`config.mk`:
```
export PLATFORM = ihp-sg13g2
export DESIGN_NAME = m_loader
export DESIGN_NICKNAME = d
export VERILOG_FILES = /design/src/rtl/m_loader_pkg.sv /design/src/rtl/m_word_asm.sv /design/src/rtl/m_loader.sv
export SDC_FILE = /design/constraint.sdc
export NUM_CORES = 1
export LEC_CHECK = 0
export CAP_MARGIN = 20
export CORE_ASPECT_RATIO = 1.75
export CORE_UTILIZATION = 45
export CTS_BUF_LIST = sg13g2_buf_4
export DETAILED_ROUTE_END_ITERATION = 8
export DONT_BUFFER_PORTS = 1
export PLACE_DENSITY_LB_ADDON = 0.05
export SLEW_MARGIN = 20
export SYNTH_ARGS = -nofsm -noshare
export SYNTH_HDL_FRONTEND = slang
export SYNTH_SLANG_ARGS = --single-unit
```
`constraint.sdc`:
```
create_clock -name w_clk -period 3.15 [get_ports w_clk]
set_clock_uncertainty 0.05 [all_clocks]
set_input_delay 0.1575 -clock w_clk [delete_from_list [all_inputs] [get_ports w_clk]]
set_output_delay 0.1575 -clock w_clk [all_outputs]
set_load 0.03 [all_outputs]
```
`src/rtl/m_loader_pkg.sv`:
```
// Shared definitions for the program loader: FSM state encoding and the
// number of bytes that make up one 32-bit stream word.
package m_loader_pkg;

    localparam int BYTES_PER_WORD = 4;
    localparam int CNT_W          = $clog2(BYTES_PER_WORD);

    typedef enum logic [2:0] {
        ST_LEN,
        ST_DATA,
        ST_WR,
        ST_SUM,
        ST_DONE,
        ST_ERR
    } state_t;

endpackage

```
`src/rtl/m_word_asm.sv`:
```
// Little-endian word assembler: collects four bytes into a 32-bit word and
// pulses w_last combinationally on the strobe that delivers the 4th byte.
module m_word_asm
    import m_loader_pkg::*;
(
    input  logic        w_clk,
    input  logic        w_rst_n,
    input  logic        w_strobe,
    input  logic [7:0]  w_data,
    input  logic        w_clear,
    output logic [31:0] w_word,
    output logic        w_last
);

    logic [CNT_W-1:0] r_cnt;
    logic [23:0]      r_lo;

    always_ff @(posedge w_clk or negedge w_rst_n) begin
        if (!w_rst_n) begin
            r_cnt <= '0;
            r_lo  <= '0;
        end else if (w_clear) begin
            r_cnt <= '0;
            r_lo  <= '0;
        end else if (w_strobe) begin
            r_cnt <= r_cnt + 1'b1;
            for (int k = 0; k < BYTES_PER_WORD - 1; k++) begin
                if (r_cnt == CNT_W'(k)) begin
                    r_lo[8*k +: 8] <= w_data;
                end
            end
        end
    end

    // The top byte is never stored: the word is consumed on the same edge
    // that delivers it, so it is taken straight from the input.
    assign w_word = {w_data, r_lo};
    assign w_last = w_strobe & (r_cnt == CNT_W'(BYTES_PER_WORD - 1));

endmodule

```
`src/rtl/m_loader.sv`:
```
// Program loader: parses a length/data/checksum byte stream, writes the
// words into instruction memory and enables the core once verified.
module m_loader
    import m_loader_pkg::*;
#(
    parameter int MAX_WORDS = 4096,
    parameter int ADDR_W    = 12
) (
    input  logic              w_clk,
    input  logic              w_rst_n,
    input  logic              w_rx_valid,
    input  logic [7:0]        w_rx_data,
    output logic              w_rx_ready,
    output logic              w_mem_we,
    output logic [ADDR_W-1:0] w_mem_addr,
    output logic [31:0]       w_mem_din,
    output logic              w_ce,
    output logic              w_busy,
    output logic              w_err,
    output logic [ADDR_W:0]   w_nwords
);

    state_t          r_state;
    state_t          w_state_next;
    logic            w_xfer;
    logic            w_clear;
    logic [31:0]     w_word;
    logic            w_last;
    logic            w_last_word;
    logic [ADDR_W:0] w_idx_inc;

    logic [ADDR_W:0] r_idx;
    logic [ADDR_W:0] r_len;
    logic [31:0]     r_sum;
    logic [31:0]     r_din;
    logic            r_we;
    logic            r_ce;
    logic            r_err;
    logic            r_busy;

    assign w_rx_ready = (r_state == ST_LEN) || (r_state == ST_DATA) || (r_state == ST_SUM);
    assign w_xfer     = w_rx_valid & w_rx_ready;
    assign w_clear    = (r_state == ST_WR) || (r_state == ST_DONE) || (r_state == ST_ERR);
    assign w_idx_inc  = r_idx + {{ADDR_W{1'b0}}, 1'b1};
    assign w_last_word = (w_idx_inc == r_len);

    m_word_asm u_word_asm (
        .w_clk    (w_clk),
        .w_rst_n  (w_rst_n),
        .w_strobe (w_xfer),
        .w_data   (w_rx_data),
        .w_clear  (w_clear),
        .w_word   (w_word),
        .w_last   (w_last)
    );

    always_comb begin
        w_state_next = r_state;
        case (r_state)
            ST_LEN: begin
                if (w_last) begin
                    if (w_word > 32'(MAX_WORDS)) begin
                        w_state_next = ST_ERR;
                    end else if (w_word == 32'd0) begin
                        w_state_next = ST_SUM;
                    end else begin
                        w_state_next = ST_DATA;
                    end
                end
            end
            ST_DATA: begin
                if (w_last) begin
                    w_state_next = ST_WR;
                end
            end
            ST_WR: begin
                w_state_next = w_last_word ? ST_SUM : ST_DATA;
            end
            ST_SUM: begin
                if (w_last) begin
                    w_state_next = (w_word == r_sum) ? ST_DONE : ST_ERR;
                end
            end
            default: w_state_next = r_state;
        endcase
    end

    always_ff @(posedge w_clk or negedge w_rst_n) begin
        if (!w_rst_n) begin
            r_state <= ST_LEN;
        end else begin
            r_state <= w_state_next;
        end
    end

    always_ff @(posedge w_clk or negedge w_rst_n) begin
        if (!w_rst_n) begin
            r_idx  <= '0;
            r_len  <= '0;
            r_sum  <= '0;
            r_din  <= '0;
            r_we   <= 1'b0;
            r_ce   <= 1'b0;
            r_err  <= 1'b0;
            r_busy <= 1'b0;
        end else begin
            // Write strobe is registered so it lines up with the WR state.
            r_we <= (w_state_next == ST_WR);
            if ((r_state == ST_LEN) && w_last) begin
                r_len <= w_word[ADDR_W:0];
            end
            if ((r_state == ST_DATA) && w_last) begin
                r_din <= w_word;
            end
            if (r_state == ST_WR) begin
                r_sum <= r_sum + r_din;
                r_idx <= w_idx_inc;
            end
            if (w_state_next == ST_DONE) begin
                r_ce <= 1'b1;
            end
            if (w_state_next == ST_ERR) begin
                r_err <= 1'b1;
            end
            if ((w_state_next == ST_DONE) || (w_state_next == ST_ERR)) begin
                r_busy <= 1'b0;
            end else if (w_xfer) begin
                r_busy <= 1'b1;
            end
        end
    end

    assign w_mem_we   = r_we;
    assign w_mem_addr = r_idx[ADDR_W-1:0];
    assign w_mem_din  = r_din;
    assign w_ce       = r_ce;
    assign w_err      = r_err;
    assign w_busy     = r_busy;
    assign w_nwords   = r_idx;

endmodule
```
==> results.cfg, run 1 <==
[placed_design]
place_ws_ns = 0.323
routabilityCongestion = 0.475
io_buffer_count = 0
dpl.hpwl_um = 19200
dpl_cell_area_mm2 = 0.0126

[timing]
worstMarginPinSlew_ns = 0.590
finalSetupViolCount = 0
period_share_pct = 90.1
fmax_mhz = 352
finalMaxSlewViolations = 0
drv_fanout = 1
timing.setup.tns_ns = 0
finalHoldViolations = 0
grt_setup_unrepaired = no
slew-limit-headroom_pct = 76.5
fin_ws_ns = 0.312
layout_min_cycle_time_ns = 2.84

[finish]
syn2layout_area_growth_pct = 5.57
final_nets = 856
seq_area_mm2 = 0.00603
n_antenna_cell = 0
drive_above_1_share_pct = 6.13
multi_input_area_mm2 = 0.00619
n_fill_cell = 1680
stdcell_area_mm2 = 0.0137
final_common_cell = dfrbpq_1
final_cell_mix = 123 x dfrbpq_1, 110 x nand2_1, 67 x o21ai_1

[global_route]
grt_overflow = 0
track_usage_pct = 8.60
grt_pass1_vias = 5463
grt_pass1_wl_um = 40600
grt_max_degree = 79
antenna_found_initial = 0

[clock_tree]
clk_latency_ns = 0.38
h-tree-depth = 5
cts_tree = done
cts_resized = 0
clk_pin_slew_worst_paths_ns = 0.04
clockBufferDepth = 3
root_buffer = buf_4
cts_buffers = 49
cts_sinks = 123

[critical_path]
crit_path_max_fanout = 6
cp_common_cell = a221oi_1
end_kind = register
slowest_delay_ns = 0.40
critPathArrivalTime_ns = 3.04
crit_path_top_delay_cell = a221oi_1
required_ns = 3.36
path_cells = a21o_1, a221oi_1, nor4_2, or4_1, a21o_1, a22oi_1, a221oi_1, nor3_2, nor2_2, a221oi_1, o21ai_1, xor2_1, nand2_1, xnor2_1
critPathKind = register to register
startpoint_type = register

[yosys]
ys.warnings.count = 1
synth.ff_latch_count = 123
synth_area_mm2 = 0.0130
avgSynthCellArea_um2 = 16.1
syn_nets = 814
ys_types = 32
ys_seq_area_share_pct = 46.5
synthCells = 803

[die]
pin_count = 73
initial_core_util_pct = 45.5
dieWidth_um = 163
die-area_mm2 = 0.0424
row_count = 59
tap_cells = 0
core_area_mm2 = 0.0285
die_h_um = 259

[route]
vias_per_cell = 6.86
drt-wirelength-per-cell_um = 32.6
drt-pass1-iter-count = 5
drcViolationCount = 0
vias = 5819
ant_nets = 0
wl_um = 27700
drt-initial-drc-count = 432

[status]
violations = max-fanout violations
status = finished, violations left

[hold_path]
min_path_type = input pin to register

[power]
vdd_ir_drop_max_mv = 2.56
p_per_area_mw_per_mm2 = 231
finalPower_mw = 3.16
p_leak_nw = 981

[job]
maxCapViolCount = 0
-- power by group --
part           switching, mW  internal (mW)
Clock                  0.442          0.571
Combinational         0.0343         0.0165
Sequential                 0           2.09
-- repair_timing --
item,4_1_cts,5_1_grt
endpoints found under the setup margin,0,0
endpoints found under the hold margin,112,0
hold buffers,11,0
setup buffers,0,0
-- cells by family (layout without fill, tap and decap cells) --
family                 after synthesis  in the layout  synth area share, %
AND/OR/NAND/NOR                    296            296                 20.0
buffers and inverters              103            148                 5.70
multiplexers                        37             37                 5.18
flip-flops                         123            123                 46.5
XOR/XNOR                           115            115                 12.9
AO/OA/AOI/OAI                      129            129                 9.74
-- cells in the mapped netlist, drive strengths merged --
cell,instances,area [µm²]
dfrbpq,123,6030
nand2,110,798
buf,70,559
o21ai,67,608
xnor2,59,856
xor2,56,813
a21oi,37,336
mux2,37,671
nor2,36,265
inv,33,180
nand3,24,218
nor4,22,250
nor3,20,189
nand2b,18,163
nand4,15,163
a21o,14,178
and2,13,118
nand3b,11,140
or2,9,81.6
nor2b,8,72.6
a221oi,6,87.1
and3,6,76.2
a22oi,5,54.2
and4,2,29.0
or3,1,12.7
or4,1,14.5
-- area by class of cell --
| cell class | count | share of cell area [%] |
|---|---|---|
| clock buffer | 49 | 5.20 |
| clock inverter | 5 | 0.199 |
| inverter | 33 | 1.31 |
| multi-input combinational | 577 | 45.3 |
| sequential | 123 | 44.0 |
| timing repair buffer | 61 | 3.97 |
-- metrics by stage --
stage	cells	hold slack (ns)	util, %
6_report	848	0.0238	48.0
5_1_grt	848	0.0126	48.0
4_1_cts	826	0.00791	47.5
3_5_place_dp	761	0.215	44.3
3_3_place_gp	761	0.215	44.3
2_1_floorplan	803	0.203	-
-- worst paths after layout --
kind / start / end / slack, ns / cells after the start
max reg2reg: w_mem_din[0]$_DFFE_PN0P_ / r_sum[24]$_DFFE_PN0P_ / 0.31 / 14
min in group asynchronous: w_rst_n / w_mem_din[21]$_DFFE_PN0P_ / 0.59 / 3
min: w_rx_valid / u_word_asm.r_cnt[1]$_DFFE_PN0P_ / 0.02 / 4
min reg2reg: r_sum[29]$_DFFE_PN0P_ / r_sum[29]$_DFFE_PN0P_ / 0.27 / 1
max in group asynchronous: w_rst_n / w_nwords[2]$_DFFE_PN0P_ / 1.85 / 5
max: w_mem_din[0]$_DFFE_PN0P_ / r_sum[24]$_DFFE_PN0P_ / 0.31 / 14
-- sequential cells by signal (all words and copies together) (netlist names) --
signal / flops
r_len: 13
r_state: 3
r_sum: 32
u_word_asm.r_cnt: 2
u_word_asm.r_lo: 24
w_busy: 1
w_ce: 1
w_err: 1
w_mem_din: 32
w_mem_we: 1
w_nwords: 13
-- per-layer routing --
metal	GRT usage (%)	wire, µm
Metal2	23.6	15500
Metal3	11.7	10900
Metal4	0.313	1270
Metal5	0	5
-- critical path: cells and delay by family (launching register included) --
family	cells	cell delay (ns)
xor gates and xnor gates	2	0.26
and+or+nand+nor	5	0.75
AOI/OAI and AO/OA	7	1.34
DFF	1	0.32
No activity file was read; power rests on OpenSTA's default activity.
==> inputs of run 2 (changes only) <==
- CTS_CLUSTER_SIZE: not set -> 5
- PLACE_DENSITY_LB_ADDON: 0.05 -> not set
- clock period: 3.15 -> 3.59 ns (I/O delays scaled with it)
==> run 2 against run 1 <==
Against the previous run: largest cell class unchanged; the flow still finishes with violations (max-fanout violations); combinational power decreased by 13%; first-iteration DRC count up 7.4%; count of clock-buffer cells in the layout unchanged; routed wire length decreased by 2.5%; cell count fell by 0.24%.
==> results.cfg, run 2 (synthesis gave the netlist of run 1 again) <==
[power]
p_int_mw = 2.35
netSwitchingPower_uw = 405
clkPwrFrac_pct = 31.8
p_per_area_mw_per_mm2 = 202
vdd_ir_drop_max_mv = 3.71
p_leak_nw = 990
combPwrFrac_pct = 1.6
p_seq_share_pct = 66.6
sw_frac_of_total_pct = 14.7

[clock_tree]
h-tree-depth = 5
cts_sinks = 123
clk_pin_slew_worst_paths_ns = 0.04
clockBufferDepth = 3
cts_tree = done
clk_latency_ns = 0.38
root_buffer = buf_4
cts_buffers = 49

[finish]
n_fill_cell = 1655
syn2layout_area_growth_pct = 5.46
fin_cells = 846
final_common_cell = dfrbpq_1
n_antenna_cell = 0
drive_above_1_share_pct = 6.15
final_nets = 854
final_cell_mix = 123 x dfrbpq_1, 110 x nand2_1, 67 x o21ai_1

[timing]
grt_setup_unrepaired = no
slew-limit-headroom_pct = 80.5
finalHoldViolations = 0
timing.setup.tns_ns = 0
drv_fanout = 1
finalMaxSlewViolations = 0
finalSetupViolCount = 0
fmax_mhz = 341
worstMarginPinSlew_ns = 0.489
period_share_pct = 81.8
layout_min_cycle_time_ns = 2.94

[die]
initial_core_util_pct = 45.5
core_area_mm2 = 0.0285
die_h_um = 259
tap_cells = 0
pin_count = 73
row_count = 59
die-area_mm2 = 0.0424
dieWidth_um = 163

[job]
maxCapViolCount = 0

[route]
wl_um = 27000
drt-pass1-iter-count = 4
wl_metal2_um = 15000
route.metal3.wl_um = 10600
drcViolationCount = 0
wl_metal4_um = 1340
ant_nets = 0
vias_per_cell = 6.97
drt-initial-drc-count = 464
drt-wirelength-per-cell_um = 31.9
vias = 5893

[status]
violations = max-fanout violations
status = finished, violations left

[critical_path]
startpoint_type = register
required_ns = 3.79
end_kind = register
crit_path_max_fanout = 6
r2r-start = w_mem_din[0]$_DFFE_PN0P_
critPathKind = register to register
critPathArrivalTime_ns = 3.14
crit_path_start = w_mem_din[0]$_DFFE_PN0P_

[hold_path]
min_path_type = input pin to register
hold_path.startpoint = w_rx_valid

[global_route]
grt_max_degree = 90
grt_pass1_vias = 5454
grt_pass1_wl_um = 39900
antenna_found_initial = 0
track_usage_pct = 8.30
grt_overflow = 0

[placed_design]
routabilityCongestion = 0.479
dp_cells = 759
io_buffer_count = 0
dpl.hpwl_um = 19000
-- run 2: cell types whose count changed in the layout (fill, tap and decap cells not counted), sizes merged --
cell / delta
buf: -2
-- run 2: layer usage --
metal	part of all wire (%)	global-route usage [%]	vias to the layer above
Metal3	39	11.5	218
Metal1	-	-	2875
Metal5	0.011	0	-
Metal2	56	22.6	2798
Metal4	5.0	0.156	2
-- run 2: worst max-delay path, stage by stage (launching register included) --
cell,delay (ns)
dfrbpq_1,0.28
a21o_1,0.17
a221oi_1,0.25
nor4_2,0.12
or4_1,0.26
a221oi_1,0.19
nand3b_1,0.11
a221oi_1,0.15
o21ai_1,0.15
nand4_1,0.18
a221oi_1,0.32
o21ai_1,0.21
o21ai_1,0.15
xor2_1,0.13
o21ai_1,0.08
-- run 2: worst paths after layout --
| path | to | slack (ns) | cells after the start |
|---|---|---|---|
| worst max-delay path | r_sum[25]$_DFFE_PN0P_ | 0.65 | 14 |
| worst min-delay path | u_word_asm.r_cnt[1]$_DFFE_PN0P_ | 0.04 | 4 |
| worst max register to register | r_sum[25]$_DFFE_PN0P_ | 0.65 | 14 |
| worst min register to register | r_sum[1]$_DFFE_PN0P_ | 0.28 | 1 |
| max in group asynchronous | w_mem_din[6]$_DFFE_PN0P_ | 2.28 | 5 |
| min in group asynchronous | r_sum[21]$_DFFE_PN0P_ | 0.47 | 2 |
-- run 2: final cells by class --
class	count	area [µm²]	area share (%)
Multi-Input combinational cell	577	6190	45.3
Timing Repair Buffer	59	528	3.86
Inverter	33	180	1.31
Sequential cell	123	6030	44.1
Clock inverter	5	27.2	0.199
Clock buffer	49	711	5.20
-- run 2: what timing repair did --
item	CTS	global route
setup buffers	0	0
hold buffers	11	0
hold endpoints to repair	122	0
setup endpoints to repair	0	0
resized for setup	0	0
-- run 2: power by group through the flow --
stage | Sequential (mW) | Combinational [mW] | Clock (mW)
after detailed placement | 1.86 | 0.00872 | 0
after global routing | 1.84 | 0.0483 | 0.951
final | 1.84 | 0.0442 | 0.877
after CTS | 1.84 | 0.0376 | 0.879
after floorplan | 1.86 | 0.00651 | 0
after global placement | 1.86 | 0.00857 | 0
-- run 2: metrics by stage --
stage | worst slack, ns | hold WS, ns | power [mW] | util (%) | area, µm²
2_1_floorplan | 1.15 | 0.225 | 1.87 | - | 13000
3_3_place_gp | 0.862 | 0.235 | 1.87 | 44.2 | 12600
3_5_place_dp | 0.724 | 0.242 | 1.87 | 44.2 | 12600
4_1_cts | 0.687 | 0.0269 | 2.76 | 47.4 | 13500
5_1_grt | 0.518 | 0.0275 | 2.84 | 48.0 | 13700
6_report | 0.654 | 0.0373 | 2.76 | 48.0 | 13700
==> inputs of run 3 (changes only) <==
- clock period: 3.59 -> 2.35 ns (I/O delays scaled with it)
==> run 3 against run 2 <==
Against the previous run: worst hold slack improved by 0.069 ns; worst setup slack got worse by 0.91 ns; count of clock-buffer cells in the layout did not move; routed wire length rose by 4.8%; critical path type unchanged; sequential share of layout area fell by 2.7 points; design area rose by 6.7%; utilization rose by 3.2 points; cell count rose by 11%; sequential cell count did not move; clock power rose by 54%; the run ends with max-fanout violations, negative setup slack unresolved.
==> results.cfg, run 3 (synthesis gave the netlist of run 1 again) <==
[clock_tree]
h-tree-depth = 5
root_buffer = buf_4
clockBufferDepth = 3
cts_sinks = 123
clk_latency_ns = 0.39
cts_buffers = 49
cts_tree = done
clk_pin_slew_worst_paths_ns = 0.04

[die]
dieWidth_um = 163
row_count = 59
initial_core_util_pct = 45.5
die-area_mm2 = 0.0424
core_area_mm2 = 0.0285
die_h_um = 259
pin_count = 73
tap_cells = 0

[timing]
finalMaxSlewViolations = 0
worstMarginPinSlew_ns = 0.790
fin_ws_ns = -0.260
grt_setup_unrepaired = yes
slew-limit-headroom_pct = 68.5
finalHoldViolations = 0
fmax_mhz = 383
finalSetupViolCount = 6
layout_min_cycle_time_ns = 2.61
period_share_pct = 111
drv_fanout = 4

[route]
vias_per_cell = 6.61
ant_nets = 0
drcViolationCount = 0
drt-initial-drc-count = 408
wl_um = 28300
wl_metal2_um = 15500
vias = 6234
wl_metal4_um = 2020
drt-wirelength-per-cell_um = 30.0
drt-pass1-iter-count = 5
route.metal3.wl_um = 10700

[critical_path]
startpoint_type = register
r2r_setup_slack_ns = -0.26
critPathKind = register to register
end_kind = register
required_ns = 2.57
crit_path_max_fanout = 3
critPathArrivalTime_ns = 2.83

[finish]
final_nets = 951
syn2layout_area_growth_pct = 12.5
final_util_pct = 51.2
drive_above_1_share_pct = 10.3
n_antenna_cell = 0
final_cell_mix = 122 x buf_1, 115 x dfrbpq_1, 106 x nand2_1
final_common_cell = buf_1

[placed_design]
place_ws_ns = -0.229
dpl.hpwl_um = 20100
io_buffer_count = 0
routabilityCongestion = 0.491

[power]
finalPower_mw = 4.22
netSwitchingPower_uw = 623
p_per_area_mw_per_mm2 = 289
vdd_ir_drop_max_mv = 5.85
clkPwrFrac_pct = 31.9
p_leak_nw = 942
p_int_mw = 3.59
sw_frac_of_total_pct = 14.8
combPwrFrac_pct = 1.5
p_seq_share_pct = 66.6

[global_route]
grt_pass1_vias = 5957
antenna_found_initial = 1
grt_max_degree = 124
track_usage_pct = 8.84
grt_overflow = 0
grt_pass1_wl_um = 42400

[status]
status = finished, violations left
violations = max-fanout violations, negative setup slack

[hold_path]
min_path_type = input pin to register

[job]
maxCapViolCount = 0
==> run 3: cell count changes in the layout (fill, tap and decap cells not counted), moves of 2 or more <==
cell / before / now
a21oi_1: 37 / 32
a21oi_2: 0 / 5
buf_1: 48 / 122
buf_2: 0 / 18
buf_8: 0 / 2
dfrbpq_1: 123 / 115
dfrbpq_2: 0 / 8
nand2_1: 110 / 106
nand2_2: 0 / 4
nor3_1: 19 / 15
nor3_2: 1 / 5
==> run 3: worst paths after layout <==
check / from / end / cells after the start
min in group asynchronous: w_rst_n / r_sum[12]$_DFFE_PN0P_ / 1
max reg2reg: r_sum[4]$_DFFE_PN0P_ / r_sum[25]$_DFFE_PN0P_ / 17
min reg2reg: w_mem_din[14]$_DFFE_PN0P_ / w_mem_din[14]$_DFFE_PN0P_ / 2
min: w_rx_data[0] / r_state[1]$_DFF_PN0_ / 7
max in group asynchronous: w_rst_n / u_word_asm.r_lo[21]$_DFFE_PN0P_ / 1
max: r_sum[4]$_DFFE_PN0P_ / r_sum[25]$_DFFE_PN0P_ / 17
==> run 3: power by group through the flow <==
stage	clock network [mW]	registers (mW)	logic, mW
6_report	1.35	2.81	0.0629
5_1_grt	1.45	2.81	0.0680
4_1_cts	1.35	2.81	0.0287
3_5_place_dp	0	2.84	0.0136
3_3_place_gp	0	2.84	0.0136
2_1_floorplan	0	2.84	0.00991
==> run 3: timing repair <==
| action | in CTS | in global routing |
|---|---|---|
| endpoints found under the setup margin | 9 | 17 |
| gates resized for setup | 11 | 21 |
| endpoints found under the hold margin | 158 | 17 |
| hold buffers | 9 | 4 |
| pin swaps | 19 | 31 |
| setup buffers | 14 | 16 |
==> run 3: worst max-delay path, cell delays in order (launching register included) <==
cell      delay [ns]
dfrbpq_2        0.20
buf_2           0.08
a21o_1          0.13
nand3_1         0.06
o21ai_1         0.10
or4_1           0.27
a221oi_1        0.19
nand3b_1        0.11
a221oi_1        0.13
buf_2           0.12
o21ai_1         0.08
nand4_1         0.16
a221oi_1        0.28
o21ai_1         0.12
buf_2           0.11
o21ai_1         0.11
xor2_1          0.14
o21ai_1         0.07
==> run 3: layout make-up <==
class / count / area [µm²]
Inverter: 33 / 180
Clock buffer: 49 / 711
Sequential cell: 123 / 6040
Fill cell: 1633 / 13900
Multi-Input combinational cell: 577 / 6270
Timing Repair Buffer: 156 / 1350
Clock inverter: 5 / 27.2
==> run 3: per-layer routing <==
layer / vias up / global-route usage (%) / part of all wire, %
Metal5: - / 0 / 0.19
Metal1: 3069 / - / -
Metal2: 2890 / 24.1 / 55
Metal4: 6 / 0.469 / 7.1
Metal3: 269 / 12.0 / 38
==> run 3: stage by stage <==
step | TNS [ns] | instance area, µm² | std cells | hold slack (ns)
floorplan | -0.00104 | 13000 | 803 | 0.163
global placement | -0.504 | 13300 | 853 | 0.172
detailed placement | -1.13 | 13300 | 853 | 0.173
CTS | -0.964 | 14300 | 930 | -0.172
global route | -2.28 | 14600 | 943 | 0.142
finish | -0.924 | 14600 | 943 | 0.107
